--- src/rtl/uart_serial_port.sv ---
// 8N1 UART endpoint between the processor's byte-serial MMIO port and an RX/TX line pair.
// Bytes written by the processor are queued and transmitted; received bytes are queued for reading.

module uart_fifo #(
   parameter int unsigned DEPTH = 8,
   parameter int unsigned WIDTH = 8
) (
   input  logic             clock,
   input  logic             reset,
   input  logic             push,
   input  logic [WIDTH-1:0] push_data,
   input  logic             pop,
   output logic [WIDTH-1:0] head,
   output logic             full,
   output logic             empty
);
   localparam int unsigned AW = $clog2(DEPTH);

   logic [WIDTH-1:0] mem [DEPTH];
   logic [AW:0]      wptr;
   logic [AW:0]      rptr;
   logic             do_push;
   logic             do_pop;

   // Extra pointer MSB tells full from empty when the index bits match.
   assign full    = (wptr[AW] != rptr[AW]) && (wptr[AW-1:0] == rptr[AW-1:0]);
   assign empty   = (wptr == rptr);
   assign do_push = push && !full;
   assign do_pop  = pop && !empty;
   assign head    = mem[rptr[AW-1:0]];

   always_ff @(posedge clock or posedge reset) begin
      if (reset) begin
         wptr <= '0;
         rptr <= '0;
      end else begin
         if (do_push) wptr <= wptr + {{AW{1'b0}}, 1'b1};
         if (do_pop)  rptr <= rptr + {{AW{1'b0}}, 1'b1};
      end
   end

   always_ff @(posedge clock) begin
      if (do_push) mem[wptr[AW-1:0]] <= push_data;
   end
endmodule

module uart_serial_port #(
   parameter int unsigned CLKS_PER_BIT = 16,
   parameter int unsigned FIFO_DEPTH   = 8
) (
   input  logic       clock,
   input  logic       reset,
   input  logic [7:0] wr_data_in,
   input  logic       wr_en_in,
   output logic       wr_ready_out,
   output logic [7:0] rd_data_out,
   output logic       rd_valid_out,
   input  logic       rd_en_in,
   input  logic       uart_rx_in,
   output logic       uart_tx_out,
   output logic       tx_busy_out,
   output logic       overrun_out,
   output logic       framing_err_out
);
   localparam int unsigned   CW       = $clog2(CLKS_PER_BIT);
   localparam logic [CW-1:0] CNT_LAST = CW'(CLKS_PER_BIT - 1);
   localparam logic [CW-1:0] CNT_HALF = CW'(CLKS_PER_BIT / 2 - 1);
   localparam logic [CW-1:0] CNT_ONE  = CW'(1);

   typedef enum logic [1:0] {TX_IDLE, TX_START, TX_DATA, TX_STOP} tx_state_t;
   typedef enum logic [1:0] {RX_IDLE, RX_START, RX_DATA, RX_STOP} rx_state_t;

   // ---------------- transmit path ----------------
   tx_state_t     tx_state, tx_state_nx;
   logic [CW-1:0] tx_cnt, tx_cnt_nx;
   logic [2:0]    tx_bit, tx_bit_nx;
   logic [7:0]    tx_shift, tx_shift_nx;
   logic          tx_line, tx_line_nx;
   logic          tx_pop;
   logic [7:0]    tx_head;
   logic          tx_full;
   logic          tx_empty;

   uart_fifo #(.DEPTH(FIFO_DEPTH), .WIDTH(8)) tx_fifo (
      .clock     (clock),
      .reset     (reset),
      .push      (wr_en_in),
      .push_data (wr_data_in),
      .pop       (tx_pop),
      .head      (tx_head),
      .full      (tx_full),
      .empty     (tx_empty)
   );

   always_ff @(posedge clock or posedge reset) begin
      if (reset) begin
         tx_state <= TX_IDLE;
         tx_cnt   <= '0;
         tx_bit   <= '0;
         tx_shift <= '0;
         tx_line  <= 1'b1;
      end else begin
         tx_state <= tx_state_nx;
         tx_cnt   <= tx_cnt_nx;
         tx_bit   <= tx_bit_nx;
         tx_shift <= tx_shift_nx;
         tx_line  <= tx_line_nx;
      end
   end

   always_comb begin
      tx_state_nx = tx_state;
      tx_cnt_nx   = tx_cnt;
      tx_bit_nx   = tx_bit;
      tx_shift_nx = tx_shift;
      tx_line_nx  = tx_line;
      tx_pop      = 1'b0;
      case (tx_state)
         TX_IDLE: begin
            tx_line_nx = 1'b1;
            if (!tx_empty) begin
               tx_pop      = 1'b1;
               tx_shift_nx = tx_head;
               tx_cnt_nx   = '0;
               tx_line_nx  = 1'b0;
               tx_state_nx = TX_START;
            end
         end
         TX_START: begin
            if (tx_cnt == CNT_LAST) begin
               tx_cnt_nx   = '0;
               tx_bit_nx   = '0;
               tx_line_nx  = tx_shift[0];
               tx_state_nx = TX_DATA;
            end else begin
               tx_cnt_nx = tx_cnt + CNT_ONE;
            end
         end
         TX_DATA: begin
            if (tx_cnt == CNT_LAST) begin
               tx_cnt_nx = '0;
               if (tx_bit == 3'd7) begin
                  tx_line_nx  = 1'b1;
                  tx_state_nx = TX_STOP;
               end else begin
                  tx_bit_nx   = tx_bit + 3'd1;
                  tx_shift_nx = {1'b0, tx_shift[7:1]};
                  tx_line_nx  = tx_shift[1];
               end
            end else begin
               tx_cnt_nx = tx_cnt + CNT_ONE;
            end
         end
         TX_STOP: begin
            if (tx_cnt == CNT_LAST) begin
               tx_cnt_nx = '0;
               // Chain straight into the next start bit so queued frames leave no idle gap.
               if (!tx_empty) begin
                  tx_pop      = 1'b1;
                  tx_shift_nx = tx_head;
                  tx_line_nx  = 1'b0;
                  tx_state_nx = TX_START;
               end else begin
                  tx_line_nx  = 1'b1;
                  tx_state_nx = TX_IDLE;
               end
            end else begin
               tx_cnt_nx = tx_cnt + CNT_ONE;
            end
         end
         default: begin
            tx_line_nx  = 1'b1;
            tx_state_nx = TX_IDLE;
         end
      endcase
   end

   assign uart_tx_out  = tx_line;
   assign wr_ready_out = !tx_full;
   assign tx_busy_out  = (tx_state != TX_IDLE) || !tx_empty;

   // ---------------- receive path ----------------
   rx_state_t     rx_state, rx_state_nx;
   logic [CW-1:0] rx_cnt, rx_cnt_nx;
   logic [2:0]    rx_bit, rx_bit_nx;
   logic [7:0]    rx_shift, rx_shift_nx;
   logic          rx_s1, rx_s2, rx_d;
   logic          rx_push;
   logic          overrun, overrun_nx;
   logic          framing, framing_nx;
   logic [7:0]    rx_head;
   logic          rx_full;
   logic          rx_empty;

   uart_fifo #(.DEPTH(FIFO_DEPTH), .WIDTH(8)) rx_fifo (
      .clock     (clock),
      .reset     (reset),
      .push      (rx_push),
      .push_data (rx_shift),
      .pop       (rd_en_in),
      .head      (rx_head),
      .full      (rx_full),
      .empty     (rx_empty)
   );

   always_ff @(posedge clock or posedge reset) begin
      if (reset) begin
         rx_s1    <= 1'b1;
         rx_s2    <= 1'b1;
         rx_d     <= 1'b1;
         rx_state <= RX_IDLE;
         rx_cnt   <= '0;
         rx_bit   <= '0;
         rx_shift <= '0;
         overrun  <= 1'b0;
         framing  <= 1'b0;
      end else begin
         rx_s1    <= uart_rx_in;
         rx_s2    <= rx_s1;
         rx_d     <= rx_s2;
         rx_state <= rx_state_nx;
         rx_cnt   <= rx_cnt_nx;
         rx_bit   <= rx_bit_nx;
         rx_shift <= rx_shift_nx;
         overrun  <= overrun_nx;
         framing  <= framing_nx;
      end
   end

   always_comb begin
      rx_state_nx = rx_state;
      rx_cnt_nx   = rx_cnt;
      rx_bit_nx   = rx_bit;
      rx_shift_nx = rx_shift;
      overrun_nx  = overrun;
      framing_nx  = framing;
      rx_push     = 1'b0;
      case (rx_state)
         RX_IDLE: begin
            // Arm only on a falling edge, so a line stuck low never retriggers.
            if (rx_d && !rx_s2) begin
               rx_cnt_nx   = '0;
               rx_state_nx = RX_START;
            end
         end
         RX_START: begin
            if (rx_cnt == CNT_HALF) begin
               rx_cnt_nx   = '0;
               rx_bit_nx   = '0;
               rx_state_nx = rx_s2 ? RX_IDLE : RX_DATA;
            end else begin
               rx_cnt_nx = rx_cnt + CNT_ONE;
            end
         end
         RX_DATA: begin
            if (rx_cnt == CNT_LAST) begin
               rx_cnt_nx   = '0;
               rx_shift_nx = {rx_s2, rx_shift[7:1]};
               if (rx_bit == 3'd7) rx_state_nx = RX_STOP;
               else                rx_bit_nx   = rx_bit + 3'd1;
            end else begin
               rx_cnt_nx = rx_cnt + CNT_ONE;
            end
         end
         RX_STOP: begin
            if (rx_cnt == CNT_LAST) begin
               rx_cnt_nx   = '0;
               rx_state_nx = RX_IDLE;
               if (rx_s2) begin
                  rx_push = 1'b1;
                  if (rx_full) overrun_nx = 1'b1;
               end else begin
                  framing_nx = 1'b1;
               end
            end else begin
               rx_cnt_nx = rx_cnt + CNT_ONE;
            end
         end
         default: rx_state_nx = RX_IDLE;
      endcase
   end

   assign rd_valid_out    = !rx_empty;
   assign rd_data_out     = rx_empty ? '0 : rx_head;
   assign overrun_out     = overrun;
   assign framing_err_out = framing;
endmodule

--- config.mk ---
export PLATFORM = ihp-sg13g2
export DESIGN_NAME = uart_serial_port
export DESIGN_NICKNAME = d
export VERILOG_FILES = /design/src/rtl/uart_serial_port.sv
export SDC_FILE = /design/constraint.sdc
export NUM_CORES = 1
export LEC_CHECK = 0
export BUFFER_PORTS_ARGS = -buffer_cell sg13g2_buf_2
export CAP_MARGIN = 20
export CORE_MARGIN = 20
export CORE_UTILIZATION = 61
export DETAILED_ROUTE_END_ITERATION = 10
export PLACE_DENSITY = 0.8
export SYNTH_ARGS = -nofsm -noshare
export SYNTH_HDL_FRONTEND = slang
export SYNTH_SLANG_ARGS = --single-unit
--- constraint.sdc ---
create_clock -name clock -period 1.86 [get_ports clock]
set_input_delay 0.279 -clock clock [delete_from_list [all_inputs] [get_ports clock]]
set_output_delay 0.279 -clock clock [all_outputs]
set_load 0.01 [all_outputs]
Word level (Yosys, flattened, before mapping)
Memories as Yosys holds them, arrays and structs flattened.
Cells that the tools add are included.
{"block": "classes", "n_mux": 51, "n_eq_ne": 29, "n_addsub": 8, "bitwise": 1, "reduce_logical": 30}
{"op": "8-bit 2-to-1 mux", "n": 5}
{"op": "4-bit by 1-bit adder with 4-bit output (second input constant)", "n": 6}
{"op": "2-bit inequality test (second input constant)", "n": 12}
{"op": "8-bit one-hot mux with 3 select lines", "n": 1}
{"op": "2-bit 2-to-1 mux", "n": 11}
{"op": "4-bit 2-to-1 mux", "n": 5}
{"op": "3-bit 2-to-1 mux", "n": 6}
{"op": "2-bit one-hot mux with 4 select lines", "n": 2}
{"op": "4-bit AND reduction", "n": 4}
{"op": "1-bit 2-to-1 mux", "n": 15}
{"op": "3-bit one-hot mux with 2 select lines", "n": 2}
{"op": "4-bit one-hot mux with 3 select lines", "n": 1}
{"op": "5-bit AND reduction", "n": 2}
{"op": "2-bit equality test (second input constant)", "n": 4}
{"op": "4-bit equality test", "n": 2}
{"op": "4-bit equality test (second input constant)", "n": 2}
{"op": "4-bit one-hot mux with 2 select lines", "n": 1}
{"op": "1-bit logical AND", "n": 7}
{"op": "3-bit by 1-bit adder with 3-bit output (second input constant)", "n": 2}
{"op": "3-bit equality test", "n": 2}
{"op": "3-bit equality test (second input constant)", "n": 2}
{"op": "3-bit AND reduction", "n": 2}
{"op": "2-bit nonzero test", "n": 3}
{"op": "1-bit zero test", "n": 5}
{"op": "12 further kinds", "n": 15}
{"block": "totals", "n_memories": 2, "mem_bits_rw": 128, "elab_cells": 139, "in_bits": 13, "register_bits": 56}
{"memory": "rx_fifo.mem", "depth": 8, "width": 8, "rd": 1, "rd_clocked_by_memory_dff": 0, "write_ports": 1, "line": "19", "text": "logic [WIDTH-1:0] mem [DEPTH];"}
{"memory": "tx_fifo.mem", "depth": 8, "width": 8, "rd": 1, "rd_clocked_by_memory_dff": 0, "write_ports": 1, "line": "19"}

Depth between registers and ports, before layout
{"block": "logic_depth", "word_depth": 6, "ltp_mapped": 8}

Hierarchy
A second synthesis with hierarchy kept.
{"block": "hier_totals", "hier_cells": 648, "area_unflattened_um2": 15961.2}
{"module": "uart_fifo", "n_inst": 2, "seq_area_each_um2": 3527.2, "cells_per_inst": 226, "area_per_inst_um2": 6190.7}
{"module": "uart_serial_port", "n_inst": 1, "seq_area_each_um2": 1959.6, "cells_per_inst": 196, "area_per_inst_um2": 3579.7}

Least setup slack after synthesis
No wires, ideal clock.
{"block": "synth_path", "path_kind": "register -> output", "start": "register rx_fifo.rptr[0]", "end": "output port rd_data_out[0]", "slack_ps": 577, "arrival_time_ps": 1004, "stages_incl_launch_ff": 6, "required_ps": 1581, "path_buffers": 2, "cell_sequence": "dfrbpq_1 buf_2 buf_2 mux4_1 nand2_1 a21oi_1"}
{"block": "synth_between", "elab_chain_cells": 2}
{"element": "start, declared", "line": "21", "text": "logic [AW:0] rptr;"}
{"element": "start signal, assigned", "line": "38", "text": "if (do_pop) rptr <= rptr + {{AW{1'b0}}, 1'b1};"}
{"element": "memory read 8 x 8 bit or 4-bit equality test (tied branches)"}
{"element": "8-bit 2-to-1 mux (*)", "line": "284", "text": "assign rd_data_out = rx_empty ? '0 : rx_head;"}
{"element": "end, declared", "line": "56", "text": "output logic [7:0] rd_data_out,"}
Every way passes the cells marked *; elsewhere a longest branch is shown, timed or not.

Worst setup path in the final report
{"block": "layout_path", "start": "register rx_fifo.rptr[0]", "end": "output port rd_data_out[1]"}
Same word-level chain as after synthesis.

==> flow_summary_export.csv <==
group,metric,value,unit
status,status,"finished with violations",
status,violations,"max-fanout violations",
yosys,ys_ff_latch,184,
pwr,irDropWorstVdd,0.00955,V
critical_path,crit_fanout,8,
flow_run,cap_violations,0,
yosys,ys_dominant_reg_cell,"dfrbpq_1",
pwr,power,14.1,mW
critical_path,end_kind,"primary output",
critical_path,worstPathBufferInverterCount,2,
pwr,clockPowerShare,0.269,
layout,syn_to_final_growth,15.5,%
sta,clock_skew,6.94,ps
sta,rsz0062_at_grt,"false",
critical_path,cp.arrival,1480,ps
route,drt_drc_violations_left,0,
min_path,hold_depth,3,
clocking,cts-htree-levels,5,
critical_path,worstPathRequired,1580,ps
clocking,clk_pin_slew,30,ps
global_route,grt_use_total,0.0803,
floorplanning,die_x,201,um
critical_path,crit_chain,"buf_2 > mux4_1 > nand2_1 > a21oi_1 > buf_2",
sta,hold_ws,118,ps
placement,dp_slack,173,ps
floorplanning,core_area,24800,um^2
pwr,power.switching,2.91,mW
clocking,cts-root-buf,"buf_8",
yosys,synthTopCellsByArea,"dfrbpq_1 (57%), mux2_1 (17%), mux4_1 (7.8%)",
pwr,combPwrFrac,0.213,
clocking,tritoncts,"done",
global_route,antenna_found_initial,0,
global_route,grt.overflow.total,0,
route,wl_metal2,13.6,mm
pwr,power.density,777,nW/um^2
global_route,grt_start_max_net_pins,17,
sta,tightestPinTransition,749,ps
layout,drive_gt1_frac,0.0965,
clocking,cts_setup_buffers,0,
pwr,leakagePower,559,nW
global_route,grt_pass1_vias,5614,
sta,relSlewSlack,0.701,
floorplanning,start_util,0.632,
min_path,worstHoldEndpoint,"rx_fifo.rptr[0]",
route,ant_nets,0,
yosys,synth_top_cell_by_area,"dfrbpq_1",
sta,postLayoutSetupSlackWorst,104,ps
floorplanning,ios,27,
sta,maxSlewViolCount,0,
critical_path,critPathKind,"reg2out",
critical_path,reg2reg_to,"tx_fifo.mem[1][7]",
route,vias,5313,
placement,placed_area,16600,um^2
critical_path,slowest_stage,"dfrbpq_1",
route,route.metal4.wl,498,um
floorplanning,rows,41,
sta,tns,0,ps
clocking,clk_latency,370,ps
layout,nNetsFinal,857,
yosys,synth_seq_area_share,0.574,
critical_path,critPathLaunchType,"flip-flop",
critical_path,cp_slowest_stage_delay,300,ps
pwr,sw_frac_of_total,0.206,
yosys,yosysWarnings,1,
sta,finalCritPeriodShare,0.944,
floorplanning,die_y,201,um
clocking,cts_buffers,49,
layout,final_cell_area,18100,um^2
critical_path,r2r_slack,150,ps
sta,drv_fanout,1,
min_path,hp-start,"rd_en_in",
sta,finalSetupViolCount,0,
sta,hold_viol,0,
floorplanning,taps,0,
yosys,yosys.cell_types.count,32,
critical_path,reg2reg_from,"tx_fifo.rptr[0]",
pwr,seqPwrFrac,0.518,
critical_path,cpLargestDelayFamily,"buffers and inverters",
critical_path,r2r_cells,5,
yosys,syn-cell-area,15700,um^2
placement,io_buffers,26,
route,vias_per_cell,6.25,
route,dr_wl_metal3,9.32,mm
yosys,syn_area_per_cell,24.0,um^2
route,drt-initial-drc-count,252,
layout,fill_cells,953,
floorplanning,dieArea,40200,um^2
clocking,cts_num_sinks,184,
min_path,worstHoldPathType,"in2reg",
placement,gp_congestion,0.476,
sta,max_freq,0.569,GHz
route,wl_per_cell,27.5,um
placement,dpl.hpwl,16.7,mm
critical_path,worst_path_most_repeated_cell,"buf_2",
route,dr.pass1.iters,4,
sta,fin_crit,1760,ps
layout,insertedDiodeCount,0,
yosys,synth.top_cell.area_share,0.574,
route,wl,23.4,mm
pwr,intPower,11.2,mW
yosys,synth_cells,656,
clocking,clockBufferDepth,3,
global_route,grt_pass1_wl,37.3,mm
synth_stat cells (7+ instances only):
cell,instances
mux2_1,144
nand4_1,7
buf_2,21
xor2_1,8
nand2_1,26
inv_1,11
mux4_1,32
dfrbpq_1,184
buf_4,10
nand3_1,14
nor2_1,35
buf_1,29
xnor2_1,21
o21ai_1,16
nand2b_1,12
a21oi_1,29
nor2b_1,13
state kept, by name (all words and copies together) (netlist names), 2 cells and up:
signal	flops
rx_cnt	4
tx_bit	3
tx_cnt	4
tx_state	2
rx_shift	8
rx_fifo.rptr	4
rx_fifo.wptr	4
rx_bit	3
rx_fifo.mem	64
tx_fifo.mem	64
tx_fifo.wptr	4
tx_shift	8
tx_fifo.rptr	4
rx_state	2
metrics by stage:
| stage | util | instances |
|---|---|---|
| 2_1_floorplan | - | 783 |
| 3_3_place_gp | 0.667 | 792 |
| 3_5_place_dp | 0.667 | 792 |
| 4_1_cts | 0.730 | 850 |
| 5_1_grt | 0.730 | 850 |
| 6_report | 0.730 | 850 |
routing by layer:
layer	track usage	share of wire	vias up
Metal3	0.116	0.40	119
Metal4	0.00122	0.021	0
Metal2	0.215	0.58	2442
Metal5	0	0	-
Metal1	-	-	2752
worst max path at each step:
| stage | depth (start not counted) | to | start | slack (ps) |
|---|---|---|---|---|
| after floorplan | 1 | framing_err_out | reset | 390 |
| after global placement | 6 | rx_fifo.mem[4][0] | rx_fifo.rptr[1] | 240 |
| after detailed placement | 6 | rx_fifo.mem[4][2] | rx_fifo.rptr[0] | 170 |
| after CTS | 6 | rd_data_out[1] | rx_fifo.rptr[1] | 8 |
| after global routing | 5 | rd_data_out[7] | rx_fifo.rptr[0] | 8 |
| final | 5 | rd_data_out[1] | rx_fifo.rptr[0] | 100 |
cell type report:
class	instances	area (um^2)	share of cell area
Tie cell	128	929	0.0512
Sequential cell	184	9010	0.497
Clock inverter	8	43.5	0.00240
Inverter	11	59.9	0.00330
Clock buffer	49	1500	0.0829
Timing Repair Buffer	74	606	0.0334
Multi-Input combinational cell	396	5990	0.330
worst min-delay path, delay by kind of cell:
kind | cells | cell delay, ps
AND/OR/NAND/NOR | 1 | 50
buffers and inverters | 1 | 70
XOR/XNOR | 1 | 60
what timing repair did:
action | 4_1_cts | 5_1_grt
setup endpoints to repair | 5 | 5
hold buffers | 1 | 0
cloned | 0 | 0
gates resized for setup | 2 | 2
endpoints found under the hold margin | 1 | 0
placed cells by master, fill, tap and decap left out, types with 7 or more instances in the layout:
master / count
dfrbpq_1: 184
mux2_1: 144
tiehi: 128
buf_1: 43
nor2_1: 35
buf_8: 33
mux4_1: 32
a21oi_1: 29
buf_2: 29
nand2_1: 26
xnor2_1: 21
inv_1: 19
o21ai_1: 16
buf_16: 16
nand3_1: 14
nor2b_1: 13
nand2b_1: 12
xor2_1: 8
nand4_1: 7
power groups by stage:
stage	combinational [mW]	sequential (mW)	clock [mW]
after detailed placement	2.97	7.36	0
after CTS	3.00	7.32	3.83
after global routing	3.23	7.40	3.99
after global placement	2.87	7.30	0
final	3.00	7.31	3.79
after floorplan	2.69	7.13	0
cells by family after synthesis:
logic type,count (synthesis),share of synthesized area
DFF,184,0.574
muxes,176,0.244
and+or+nand+nor,132,0.0734
buffers and inverters,75,0.0446
AOI/OAI and AO/OA,59,0.0373
xor gates and xnor gates,29,0.0268
other,1,0.000462
Note: power is estimated with default switching activity, not from simulation.
